File: config.mk
export PLATFORM = ihp-sg13g2
export DESIGN_NAME = encoder_layer_0_output_dense_bias_add
export DESIGN_NICKNAME = d
export VERILOG_FILES = /design/src/rtl/encoder_layer_0_output_dense_pkg.sv /design/src/rtl/fixed_round_sat.sv /design/src/rtl/encoder_layer_0_output_dense_bias_add.sv
export SDC_FILE = /design/constraint.sdc
export NUM_CORES = 1
export LEC_CHECK = 0
export CAP_MARGIN = 20
export CORE_ASPECT_RATIO = 1.5
export CORE_MARGIN = 17
export CORE_UTILIZATION = 54
export CTS_CLUSTER_DIAMETER = 30
export DETAILED_ROUTE_END_ITERATION = 8
export DONT_BUFFER_PORTS = 1
export HOLD_SLACK_MARGIN = 0.1
export PLACE_DENSITY_LB_ADDON = 0.25
export SYNTH_ARGS = -nofsm -noshare
export SYNTH_HDL_FRONTEND = slang
export SYNTH_SLANG_ARGS = --single-unit
File: constraint.sdc
create_clock -name clk -period 1.8 [get_ports clk]
set_clock_uncertainty 0.15 [all_clocks]
set_input_delay 0.09 -clock clk [delete_from_list [all_inputs] [get_ports clk]]
set_output_delay 0.09 -clock clk [all_outputs]
set_load 0.05 [all_outputs]
File: src/rtl/encoder_layer_0_output_dense_pkg.sv
// Shared constants for the encoder layer 0 output-dense bias-add stage.
//
// Holds the fixed-point formats of the data, bias and output streams, the
// beat geometry, and the constants derived from them:
//   ALIGN_SHIFT - left shift that brings the bias onto the data binary point
//   ROUND_SHIFT - right shift that brings the sum onto the output binary point
//   SUM_WIDTH   - width of the aligned sum; wide enough that the add cannot overflow
//   RND_WIDTH   - width of the rounding intermediate (sum plus rounding carry)
//   SAT_MAX/MIN - output clamp bounds, expressed at RND_WIDTH
package encoder_layer_0_output_dense_pkg;

  localparam int DATA_IN_PRECISION_0  = 32;
  localparam int DATA_IN_PRECISION_1  = 6;
  localparam int BIAS_PRECISION_0     = 16;
  localparam int BIAS_PRECISION_1     = 3;
  localparam int DATA_OUT_PRECISION_0 = 16;
  localparam int DATA_OUT_PRECISION_1 = 3;

  localparam int TENSOR_SIZE_DIM_0 = 32;
  localparam int PARALLELISM_DIM_0 = 1;
  localparam int PARALLELISM_DIM_1 = 1;
  localparam int ROW_DEPTH         = TENSOR_SIZE_DIM_0 / PARALLELISM_DIM_0;
  localparam int NUM_ELEM          = PARALLELISM_DIM_0 * PARALLELISM_DIM_1;
  localparam int CNT_WIDTH         = $clog2(ROW_DEPTH) + 1;

  localparam int ALIGN_SHIFT = DATA_IN_PRECISION_1 - BIAS_PRECISION_1;
  localparam int ROUND_SHIFT = DATA_IN_PRECISION_1 - DATA_OUT_PRECISION_1;

  function automatic int max_int(input int a, input int b);
    return (a > b) ? a : b;
  endfunction

  localparam int SUM_WIDTH = max_int(DATA_IN_PRECISION_0, BIAS_PRECISION_0 + ALIGN_SHIFT) + 1;
  localparam int RND_WIDTH = SUM_WIDTH + 1;

  localparam logic signed [RND_WIDTH-1:0] SAT_MAX =
    (RND_WIDTH'(1) << (DATA_OUT_PRECISION_0 - 1)) - RND_WIDTH'(1);
  // Two's complement: the bitwise inverse of 2^(N-1)-1 is -2^(N-1).
  localparam logic signed [RND_WIDTH-1:0] SAT_MIN = ~SAT_MAX;

endpackage

File: src/rtl/fixed_round_sat.sv
// Combinational round-and-saturate for one element.
//
// Takes the aligned sum (DATA_IN_PRECISION_1 fractional bits), rounds it
// half-up onto DATA_OUT_PRECISION_1 fractional bits with an arithmetic shift,
// then clamps it into the signed output range.
//   sum   in  [SUM_WIDTH-1:0]            signed aligned sum
//   value out [DATA_OUT_PRECISION_0-1:0] rounded, clamped result
//   sat   out 1                          high when the clamp was applied
module fixed_round_sat
  import encoder_layer_0_output_dense_pkg::*;
(
  input  logic [SUM_WIDTH-1:0]            sum,
  output logic [DATA_OUT_PRECISION_0-1:0] value,
  output logic                            sat
);

  logic signed [RND_WIDTH-1:0] sum_ext;
  logic signed [RND_WIDTH-1:0] rounded;

  // One guard bit above the sum so adding the half-LSB cannot wrap.
  assign sum_ext = {sum[SUM_WIDTH-1], sum};

  if (ROUND_SHIFT > 0) begin : g_round
    localparam logic signed [RND_WIDTH-1:0] HALF = RND_WIDTH'(1) << (ROUND_SHIFT - 1);
    assign rounded = (sum_ext + HALF) >>> ROUND_SHIFT;
  end else begin : g_pass
    assign rounded = sum_ext;
  end

  // NOTE: every output gets a default before the branches, so no path leaves
  // it unassigned and no latch is inferred.
  always_comb begin
    sat   = 1'b0;
    value = rounded[DATA_OUT_PRECISION_0-1:0];
    if (rounded > SAT_MAX) begin
      sat   = 1'b1;
      value = SAT_MAX[DATA_OUT_PRECISION_0-1:0];
    end else if (rounded < SAT_MIN) begin
      sat   = 1'b1;
      value = SAT_MIN[DATA_OUT_PRECISION_0-1:0];
    end
  end

endmodule

File: src/rtl/encoder_layer_0_output_dense_bias_add.sv
// Streaming bias-add for the encoder layer 0 output projection.
//
// Joins one matmul beat with one bias beat, aligns the bias onto the data
// binary point and adds (stage 1), then rounds and saturates onto the output
// format (stage 2). Bias is broadcast across the PARALLELISM_DIM_1 rows.
//   clk, rst            clock; asynchronous active-low reset
//   data_in[*]          matmul beat, element j*P0+i is row j column i
//   data_in_valid/ready handshake of the data stream
//   bias[*]             bias beat, one entry per column
//   bias_valid/ready    handshake of the bias stream
//   data_out[*]         result beat
//   data_out_valid/ready handshake of the result stream
//   data_out_last       high on the final beat of each row
//   sat_flag            sticky; set once any element has been clamped
module encoder_layer_0_output_dense_bias_add
  import encoder_layer_0_output_dense_pkg::*;
(
  input  logic                            clk,
  input  logic                            rst,
  input  logic [DATA_IN_PRECISION_0-1:0]  data_in [NUM_ELEM],
  input  logic                            data_in_valid,
  output logic                            data_in_ready,
  input  logic [BIAS_PRECISION_0-1:0]     bias [PARALLELISM_DIM_0],
  input  logic                            bias_valid,
  output logic                            bias_ready,
  output logic [DATA_OUT_PRECISION_0-1:0] data_out [NUM_ELEM],
  output logic                            data_out_valid,
  input  logic                            data_out_ready,
  output logic                            data_out_last,
  output logic                            sat_flag
);

  logic                            s1_valid;
  logic                            s1_last;
  logic                            s1_ready;
  logic                            s2_ready;
  logic                            s2_load;
  logic                            fire;
  logic                            at_row_end;
  logic [CNT_WIDTH-1:0]            beat_cnt;
  logic [SUM_WIDTH-1:0]            sum_next  [NUM_ELEM];
  logic [SUM_WIDTH-1:0]            s1_sum    [NUM_ELEM];
  logic [DATA_OUT_PRECISION_0-1:0] rnd_value [NUM_ELEM];
  logic [NUM_ELEM-1:0]             rnd_sat;

  // Each stage accepts when empty or when its contents leave this cycle.
  // Stage 1 is held closed during reset so neither input reports ready.
  assign s2_ready = ~data_out_valid | data_out_ready;
  assign s1_ready = rst & (~s1_valid | s2_ready);
  assign s2_load  = s2_ready & s1_valid;

  // Each side's ready depends on the other side's valid so that neither
  // stream can be consumed without its partner.
  assign fire          = data_in_valid & bias_valid & s1_ready;
  assign data_in_ready = bias_valid & s1_ready;
  assign bias_ready    = data_in_valid & s1_ready;

  assign at_row_end = (beat_cnt == CNT_WIDTH'(ROW_DEPTH - 1));

  for (genvar j = 0; j < PARALLELISM_DIM_1; j++) begin : g_row
    for (genvar i = 0; i < PARALLELISM_DIM_0; i++) begin : g_col
      localparam int E = j * PARALLELISM_DIM_0 + i;
      logic signed [SUM_WIDTH-1:0] din_ext;
      logic signed [SUM_WIDTH-1:0] bias_ext;

      assign din_ext     = SUM_WIDTH'($signed(data_in[E]));
      assign bias_ext    = SUM_WIDTH'($signed(bias[i])) <<< ALIGN_SHIFT;
      assign sum_next[E] = din_ext + bias_ext;

      fixed_round_sat u_round_sat (
        .sum   (s1_sum[E]),
        .value (rnd_value[E]),
        .sat   (rnd_sat[E])
      );
    end
  end

  // NOTE: state registers use non-blocking assignments so every flop samples
  // the pre-edge value of every other flop, independent of block order.
  always_ff @(posedge clk or negedge rst) begin
    if (!rst) begin
      s1_valid <= 1'b0;
      s1_last  <= 1'b0;
      beat_cnt <= '0;
    end else begin
      if (s1_ready) s1_valid <= fire;
      if (fire) begin
        s1_last  <= at_row_end;
        beat_cnt <= at_row_end ? '0 : beat_cnt + CNT_WIDTH'(1);
      end
    end
  end

  // NOTE: the stage-1 sum is qualified by s1_valid everywhere it is used, so
  // it carries no reset; that keeps reset fanout off the wide datapath.
  always_ff @(posedge clk) begin
    if (fire) s1_sum <= sum_next;
  end

  always_ff @(posedge clk or negedge rst) begin
    if (!rst) begin
      data_out_valid <= 1'b0;
      data_out_last  <= 1'b0;
      sat_flag       <= 1'b0;
      data_out       <= '{default: '0};
    end else begin
      if (s2_ready) data_out_valid <= s1_valid;
      if (s2_load) begin
        data_out      <= rnd_value;
        data_out_last <= s1_last;
        if (|rnd_sat) sat_flag <= 1'b1;
      end
    end
  end

endmodule

# After elaboration in Yosys (flattened, before gate mapping)

Index checks and enable logic that the tools add are counted.

Output and inout port bits: 21
ROM bits: 0
Latch bits: 0
Memories: 0
RAM bits: 0
Logic and storage cells: 30
Input port bits: 53
Register bits: 60

Equal/unequal tests: 1
Multipliers: 0
Add/sub/neg operators: 3
Order comparisons: 2
Bitwise logic cells: 10
Shifts and indexed selects: 0
Reductions and logical operators: 1
Muxes and demuxes: 5
Div/mod/pow operators: 0

Operators by type and width:

| operator                                                                          | count |
|---|---|
| 33-bit by 4-bit adder with 34-bit output, second input constant                   | 1 |
| 32-bit by 19-bit adder with 33-bit output                                         | 1 |
| 16-bit 2-to-1 mux                                                                 | 2 |
| 31-bit by 16-bit greater-than comparator with 1-bit output, second input constant | 1 |
| 31-bit by 16-bit < comparator with 1-bit output, second input constant            | 1 |
| 6-bit by 1-bit adder with 6-bit output, second input constant                     | 1 |
| 1-bit bitwise AND                                                                 | 6 |
| 6-bit by 5-bit == test with 1-bit output, second input constant                   | 1 |
| 6-bit 2-to-1 mux                                                                  | 1 |
| 1-bit 2-to-1 mux                                                                  | 2 |
| 1-bit NOT                                                                         | 2 |
| 1-bit OR                                                                          | 2 |
| 2-bit AND reduction                                                               | 1 |

# Logic depth before layout (Yosys ltp)

Gate-level depths: netlist of the first run.

Depth in word-level cells: 5
Depth in mapped cells: 11
Gate-level depth less buffers: 9

# By module

From an unflattened synthesis of the first run, not the netlist that was laid out.

Cells, all modules: 519
Area, all modules: 7903.1 µm²

By module, submodules not included:

| module                                | cells each | area each (µm²) | times used | sequential area each (µm²) |
|---|---|---|---|---|
| encoder_layer_0_output_dense_bias_add | 424        | 6881.7          | 1          | 2939.3 |
| fixed_round_sat                       | 95         | 1021.4          | 1          | 0.0 |

# Worst setup path before layout of the first run

Ideal clock, no wire load.

Kind: flip-flop to flip-flop
Start: register s1_sum[2] in the netlist's numbering
End: register data_out[6] in the netlist's numbering
Data arrival time: 1.553 ns
Required time: 1.527 ns
Stages on the path, launching flop included: 12
Library setup time: 0.123 ns
Path slack: -0.026 ns
Clock period less this slack: 1.826 ns
Path buffers: 2
Cell sequence: dfrbpq_1 and4_1 buf_4 nand4_1 nor4_2 nand4_1 nor2_2 nor2_2 a21oi_2 buf_8 a21oi_2 a21oi_2

Longest elaborated chain between the ends: 4
Elaborated cells on any way between the ends: 5
Those cells by class: 1 x add/sub; 2 x order compare; 2 x mux

Ends and longest elaborated chain:

| element                                         | RTL line                                     | source |
|---|---|---|
| start, declared                                 | encoder_layer_0_output_dense_bias_add.sv:42  | `logic [SUM_WIDTH-1:0] s1_sum [NUM_ELEM];` |
| start signal, assigned                          | encoder_layer_0_output_dense_bias_add.sv:97  | `if (fire) s1_sum <= sum_next;` |
| 33-bit by 4-bit adder with 34-bit output (*)    | fixed_round_sat.sv:25                        | `assign rounded = (sum_ext + HALF) >>> ROUND_SHIFT;` |
| 31-bit by 16-bit < comparator with 1-bit output | fixed_round_sat.sv:38                        | `end else if (rounded < SAT_MIN) begin` |
| 16-bit 2-to-1 mux                               | fixed_round_sat.sv:38                        |  |
| 16-bit 2-to-1 mux (*)                           | fixed_round_sat.sv:35                        | `if (rounded > SAT_MAX) begin` |
| end signal, assigned                            | encoder_layer_0_output_dense_bias_add.sv:109 | `data_out <= rnd_value;` |
| end, declared                                   | encoder_layer_0_output_dense_bias_add.sv:26  | `output logic [DATA_OUT_PRECISION_0-1:0] data_out [NUM_ELEM],` |

Mark *: on every way between the ends. The rest lies on a longest branch, timed or not.
A chain may end at the register's enable or synchronous reset.

# Final worst setup path of the first run

Start: register s1_sum[4] in the netlist's numbering
End: register data_out[2] in the netlist's numbering

Same word-level chain as after synthesis.

==> flow_summary_export.csv, run 1 <==
group,metric,value,unit
die,floorplan.die_area,23800,sq um
global_routing,globalRoutemetal3Util,0.116,
sta,finalWorstPathRequiredPeriod,1.86,ns
clocking,root_buffer,"sg13g2_buf_8",
routing,final_antenna_violating_net_count,0,
layout,insertedDiodeCount,0,
die,taps,0,
layout,num-nets-final,752,
global_routing,top_usage_layer,"Metal2",
clocking,cts_sinks,58,
global_routing,total_grt_overflow,0,
clocking,cts.path.max_buffers,2,
worst_setup_path,worst-endpoint-required,1.81,ns
placed_design,place_congestion,0.519,
die,num_rows,38,
routing,routed-via-count,4359,
power_and_ir_drop,cellInternalPower,4070,uW
global_routing,grt_pass1_wl,26100,microns
power_and_ir_drop,seqPwrFrac,0.485,
layout,layout_cell_share_with_drive_strength_beyond_1,0.108,
global_routing,gr-usage-metal4,0.00991,
die,effective_utilization_at_floorplan,0.555,
logic_synthesis,ys_ff_latch,58,
power_and_ir_drop,p_leak,0.311,uW
routing,wl_per_cell,24.3,microns
sta,setup_viol,1,
sta,timing.final.max_slew_violations,0,
worst_setup_path,start_kind,"register",
worst_setup_path,critical_path_peak_fanout,3,
power_and_ir_drop,p_per_area,526,nW/um^2
power_and_ir_drop,pwr-share-clk,0.333,
hold_path,timing.hold.worst_path_depth,6,
worst_setup_path,depth_of_the_worst_register_to_register_path,18,
outcome,run_status,"finished with violations",
routing,drt-vias-per-instance,6.20,
sta,drv_fanout,1,
placed_design,dp_hpwl,11100,microns
global_routing,first_global_vias,4112,
die,boundaryPins,74,
worst_setup_path,worstSetupEndpointType,"register",
clocking,cts_inserted_buffers,17,
sta,grt_setup_unrepaired,"true",
sta,timing_worst_slew_pin_value,0.246,ns
global_routing,grt_start_max_net_pins,29,
routing,number_of_violations_reported_at_the_end_of_detailed_routing_iteration_0,357,
clocking,clkTransAtPathRegs,0.03,ns
clocking,cts.htree.levels,4,
logic_synthesis,yosys_warnings,1,
worst_setup_path,path_class,"reg -> reg",
placed_design,port-buffer-count,0,
die,floorplan.core_area,13900,sq um
die,chipWidth,132,microns
logic_synthesis,synth.yosys.seq_area_share,0.368,
routing,totalWireLength,17100,microns
layout,finish.cell_count_without_fillers,703,
power_and_ir_drop,total_switching_power,1380,uW
sta,worst_slack,-0.0642,ns
logic_synthesis,synth_area,7730,sq um
sta,timing.final.crit_share,1.04,
sta,relative_slew_slack,0.902,
global_routing,grt_antenna_before_repair,0,
global_routing,gr-usage-all-layers,0.0958,
placed_design,numPlacedInstances,574,
routing,drc_violation_count_after_routing,0,
hold_path,type_of_the_tightest_min_delay_check,"in -> reg",
logic_synthesis,synth-main-ff-cell,"sg13g2_dfrbpq_1",
power_and_ir_drop,swShare,0.254,
sta,timing.fmax,536,MHz
outcome,failed_checks,"max-fanout violations, negative setup slack",
power_and_ir_drop,p_comb_frac,0.181,
worst_setup_path,critical_path_arrival,1.88,ns
power_and_ir_drop,vdd_ir_drop_max,10500,uV
die,die_height,180,microns
sta,report.final.hold_viol_count,0,
logic_synthesis,syn_inst,538,
clocking,tritoncts_clock_tree,"done",
clocking,clock_latency_at_the_later_pin_of_the_worst_skew_pair,0.29,ns
global_routing,metal2_usage,0.279,
logic_synthesis,number_of_different_library_cells_in_the_post_synthesis_netlist,33,
logic_synthesis,postSynthAreaPerCell,14.4,sq um
layout,syn_to_final_growth,34.4,%
job,drv_cap,0,
routing,drt-pass1-iter-count,6,
power_and_ir_drop,finalPower,5460,uW
-- state kept, by name (all words and copies together), names as in the netlist --
name and flops:
s1_sum 31, data_out 16, beat_cnt 6, data_out_last 1
data_out_valid 1, s1_last 1, s1_valid 1, sat_flag 1
-- cells by family after synthesis --
family | Yosys count | share of synthesized area
XOR/XNOR | 62 | 0.116
buffers and inverters | 64 | 0.0634
AO/OA/AOI/OAI | 126 | 0.176
flip-flops | 58 | 0.368
other | 1 | 0.000939
AND/OR/NAND/NOR | 219 | 0.257
multiplexers | 8 | 0.0188
-- cell usage after synthesis (all sizes together) (11+ instances only) --
| cell | count | area, sq um |
|---|---|---|
| xor2 | 16 | 232 |
| a21o | 11 | 140 |
| a21oi | 52 | 586 |
| nor2 | 37 | 276 |
| dfrbpq | 58 | 2840 |
| buf | 47 | 397 |
| inv | 17 | 92.5 |
| nand4 | 17 | 185 |
| nor4 | 19 | 229 |
| or2 | 12 | 109 |
| nand2 | 55 | 403 |
| o21ai | 48 | 435 |
| nand2b | 13 | 118 |
| nor3 | 14 | 127 |
| nand3 | 17 | 154 |
| xnor2 | 46 | 668 |
| and2 | 16 | 145 |
-- routing by layer --
| layer | up-vias | wire [microns] |
|---|---|---|
| Metal1 | 2208 | - |
| Metal2 | 1926 | 9970 |
| Metal3 | 223 | 5730 |
| Metal4 | 2 | 1370 |
| Metal5 | - | 11 |
-- metrics by stage --
stage                     hold slack [ns]  utilization  cell area, sq um  setup slack [ns]  TNS (ns)
final                              0.0811        0.746             10400           -0.0642   -0.0642
after global routing                0.110        0.746             10400            -0.199     -1.10
after CTS                           0.103        0.717              9980            0.0143         0
after detailed placement           0.0517        0.572              7970           0.00410         0
after global placement             0.0530        0.572              7970            0.0322         0
after floorplan                    0.0370            -              7940            0.0166         0
-- placed cells by master, fill, tap and decap left out, drive strengths merged --
cell	netlist	routed
tiehi	1	31
and2	16	16
nor2b	3	3
nand2	55	55
or2	12	12
a221oi	9	9
dlygate4sd3	0	77
nand3b	4	4
dfrbpq	58	58
nand2b	13	13
nor3	14	14
and3	5	5
or3	2	2
inv	17	23
a21oi	52	52
nand3	17	17
mux2	8	8
and4	5	5
o21ai	48	48
a22oi	6	6
xnor2	46	46
nor4	19	19
a21o	11	11
nor2	37	37
nand4	17	17
buf	47	99
xor2	16	16
-- cell type report --
type	count	area [sq um]
Multi-Input combinational cell	415	4530
Fill cell	601	3540
Sequential cell	58	2840
Timing Repair Buffer	159	1920
Clock buffer	17	749
Tie cell	31	225
Inverter	17	92.5
Clock inverter	6	32.7
-- power groups by stage --
stage / Clock [uW] / Sequential, uW / Combinational [uW]
global route: 1900 / 2690 / 1090
CTS: 1830 / 2660 / 878
global placement: 0 / 2650 / 662
finish: 1820 / 2650 / 989
floorplan: 0 / 2610 / 580
detailed placement: 0 / 2670 / 688
-- critical path, stage by stage, from the launching register on --
cell and delay [ns]:
sg13g2_dfrbpq_1 0.18, sg13g2_buf_1 0.06, sg13g2_buf_1 0.06, sg13g2_buf_1 0.08, sg13g2_buf_1 0.07, sg13g2_buf_1 0.07
sg13g2_buf_1 0.07, sg13g2_buf_1 0.07, sg13g2_buf_1 0.07, sg13g2_buf_1 0.06, sg13g2_buf_1 0.06, sg13g2_buf_1 0.06
sg13g2_buf_1 0.08, sg13g2_buf_1 0.09, sg13g2_buf_1 0.11, sg13g2_nand3_1 0.11, sg13g2_xnor2_1 0.13, sg13g2_a21oi_2 0.09
sg13g2_a21oi_2 0.07
-- repair_timing --
action,CTS,global route
hold buffers,75,5
gates resized for setup,0,26
setup buffers,0,23
hold endpoints to repair,66,2
setup endpoints to repair,0,26
-- path summary, 6_finish.rpt --
check                      slack [ns]      endpoint   startpoint
max                             -0.06   data_out[2]    s1_sum[4]
max reg2reg                     -0.06   data_out[2]    s1_sum[4]
max in group asynchronous        0.94  data_out[11]          rst
min in group asynchronous        0.44   data_out[8]          rst
min reg2reg                      0.13   beat_cnt[5]  beat_cnt[5]
min                              0.08    s1_sum[24]     bias[15]
No activity file was read; power rests on OpenSTA's default activity.
==> run 2, diff against run 1 <==
- CORE_MARGIN: 17 -> 24
- GPL_TIMING_DRIVEN: default -> 0
- SETUP_SLACK_MARGIN: default -> 0.5
==> flow_summary_export.csv, run 2 (synthesis gave the netlist of run 1 again) <==
group,metric,value,unit
outcome,run_status,"finished with violations",
outcome,failed_checks,"max-fanout violations, negative setup slack",
worst_setup_path,cp_slowest_stage_delay,0.20,ns
worst_setup_path,depth_of_the_worst_register_to_register_path,15,
layout,syn_to_final_growth,66.0,%
job,drv_cap,0,
global_routing,grt_pass1_wl,33900,microns
worst_setup_path,critical_path_arrival,2.22,ns
worst_setup_path,rr_endpoint,"data_out[12]",
power_and_ir_drop,p_per_area,469,nW/um^2
sta,drv_fanout,1,
layout,num-nets-final,854,
power_and_ir_drop,vdd_ir_drop_max,5970,uV
sta,timing.final.crit_share,1.23,
layout,largest_registers,"s1_sum: 31 flops, data_out: 16 flops, beat_cnt: 6 flops",
worst_setup_path,critical_path.n_buffers_inverters,8,
routing,drt-vias-per-instance,7.19,
worst_setup_path,cpMaxStageDelayCell,"sg13g2_nor4_2",
global_routing,grt_antenna_before_repair,1,
layout,largest_reg_flops,31,
worst_setup_path,cp_common_cell,"sg13g2_buf_1",
die,num_rows,38,
worst_setup_path,worstSetupEndpointType,"register",
worst_setup_path,worst-endpoint-required,1.81,ns
layout,layout_commonest_cell,"sg13g2_buf_1",
die,chipWidth,146,microns
sta,worst_slack,-0.412,ns
power_and_ir_drop,finalPower,6010,uW
routing,number_of_violations_reported_at_the_end_of_detailed_routing_iteration_0,734,
sta,finalWorstPathRequiredPeriod,2.21,ns
clocking,clkTransAtPathRegs,0.03,ns
routing,final_antenna_violating_net_count,0,
clocking,cts.path.max_buffers,2,
routing,drc_violation_count_after_routing,0,
placed_design,dp_hpwl,12500,microns
routing,routed-via-count,5853,
clocking,cts_sinks,58,
hold_path,type_of_the_tightest_min_delay_check,"in -> reg",
sta,relative_slew_slack,0.850,
routing,drt-pass1-iter-count,5,
layout,fillerInstances,316,
worst_setup_path,critical_path.cell_chain,"and4_1, buf_8, nand4_1, nor4_2, nand4_1, buf_1, buf_1, buf_1, buf_1, buf_1, buf_2, buf_2, xnor2_1, a21oi_2, a21oi_2",
die,die_height,194,microns
worst_setup_path,worstSetupStartpoint,"s1_sum[4]",
global_routing,gr-usage-all-layers,0.106,
sta,hold_ws,0.0931,ns
layout,insertedDiodeCount,0,
die,taps,0,
clocking,cts_inserted_buffers,17,
global_routing,total_grt_overflow,0,
worst_setup_path,r2r_start,"s1_sum[4]",
sta,grt_setup_unrepaired,"true",
die,floorplan.core_area,14000,sq um
die,floorplan.die_area,28300,sq um
worst_setup_path,critical_path_peak_fanout,2,
routing,totalWireLength,28800,microns
clocking,cts.htree.levels,4,
placed_design,place_congestion,0.526,
die,effective_utilization_at_floorplan,0.552,
global_routing,first_global_vias,4708,
clocking,root_buffer,"sg13g2_buf_8",
routing,wl_per_cell,35.4,microns
clocking,tritoncts_clock_tree,"done",
worst_setup_path,timing.critical_path.max_delay_family,"simple AND/OR/NAND/NOR gates",
global_routing,grt_start_max_net_pins,29,
sta,timing.final.max_slew_violations,0,
worst_setup_path,start_kind,"register",
hold_path,worst_hold_path.endpoint,"s1_sum[7]",
sta,timing_worst_slew_pin_value,0.377,ns
sta,report.final.hold_viol_count,0,
worst_setup_path,path_class,"reg -> reg",
worst_setup_path,ff2ff_setup_slack,-0.41,ns
power_and_ir_drop,p_leak,0.243,uW
layout,layout_cell_share_with_drive_strength_beyond_1,0.268,
sta,timing.fmax,452,MHz
placed_design,port-buffer-count,0,
layout,most-common-layout-cells,"120 x sg13g2_buf_1, 53 x sg13g2_dfrbpq_1, 48 x sg13g2_o21ai_1",
sta,setup_viol,17,
hold_path,timing.hold.worst_path_depth,5,
clocking,clock_latency_at_the_later_pin_of_the_worst_skew_pair,0.29,ns
hold_path,min_from,"bias[3]",
die,boundaryPins,74,
layout,registers.top_by_ff_count,"s1_sum",
## run 2: layout make-up
| cell class | count | area [sq um] | share of cell area |
|---|---|---|---|
| tie cells | 31 | 225 | 0.0175 |
| repair buffers | 214 | 2940 | 0.229 |
| multi-input cells | 415 | 4790 | 0.373 |
| flip-flops and latches | 58 | 2850 | 0.222 |
| inverters | 17 | 96.2 | 0.00750 |
| plain buffers | 47 | 1080 | 0.0843 |
| clock inverters | 6 | 32.7 | 0.00255 |
| clock buffers | 26 | 815 | 0.0635 |
## run 2: worst register-to-register path, stage delays in order, from the launching register on
cell and delay, ns:
sg13g2_dfrbpq_2 0.18, sg13g2_and4_1 0.18, sg13g2_buf_8 0.08, sg13g2_nand4_1 0.19
sg13g2_nor4_2 0.20, sg13g2_nand4_1 0.17, sg13g2_buf_1 0.12, sg13g2_buf_1 0.09
sg13g2_buf_1 0.08, sg13g2_buf_1 0.08, sg13g2_buf_1 0.08, sg13g2_buf_2 0.09
sg13g2_buf_2 0.08, sg13g2_xnor2_1 0.12, sg13g2_a21oi_2 0.13, sg13g2_a21oi_2 0.08
## run 2: stage by stage
step                area, sq um  setup TNS (ns)  utilization  cells  setup slack [ns]
floorplan                  8380               0            -    568            0.0301
global placement           8380           -2.03        0.599    568            -0.160
detailed placement         8520           -5.30        0.609    587            -0.446
CTS                       11900          -0.616        0.851    754            -0.116
global route              12800           -7.10        0.917    814            -0.496
finish                    12800           -5.01        0.917    814            -0.412
## run 2: repair_timing
action | CTS | global route
hold endpoints to repair | 65 | 4
gates resized for setup | 116 | 110
cloned | 0 | 0
endpoints found under the setup margin | 55 | 57
pin swaps | 56 | 82
setup buffers | 76 | 53
hold buffers | 59 | 3
## run 2: power breakdown
part,switching [uW],internal [uW]
registers,489,2220
clock network,543,1390
logic,683,683
## run 2: how the worst max path moves through the flow
| stage | cells after the start | slack, ns | endpoint |
|---|---|---|---|
| 5_1_grt | 15 | -0.50 | data_out[12] |
| 6_report | 15 | -0.41 | data_out[12] |
| 4_1_cts | 15 | -0.12 | data_out[12] |
| 2_1_floorplan | 11 | 0.03 | data_out[6] |
| 3_3_place_gp | 11 | -0.16 | data_out[6] |
| 3_5_place_dp | 12 | -0.45 | data_out[13] |
## run 2: per-layer routing
layer	wire length (microns)	GRT usage
Metal5	31	0
Metal4	4660	0.00968
Metal2	14300	0.310
Metal3	9790	0.126
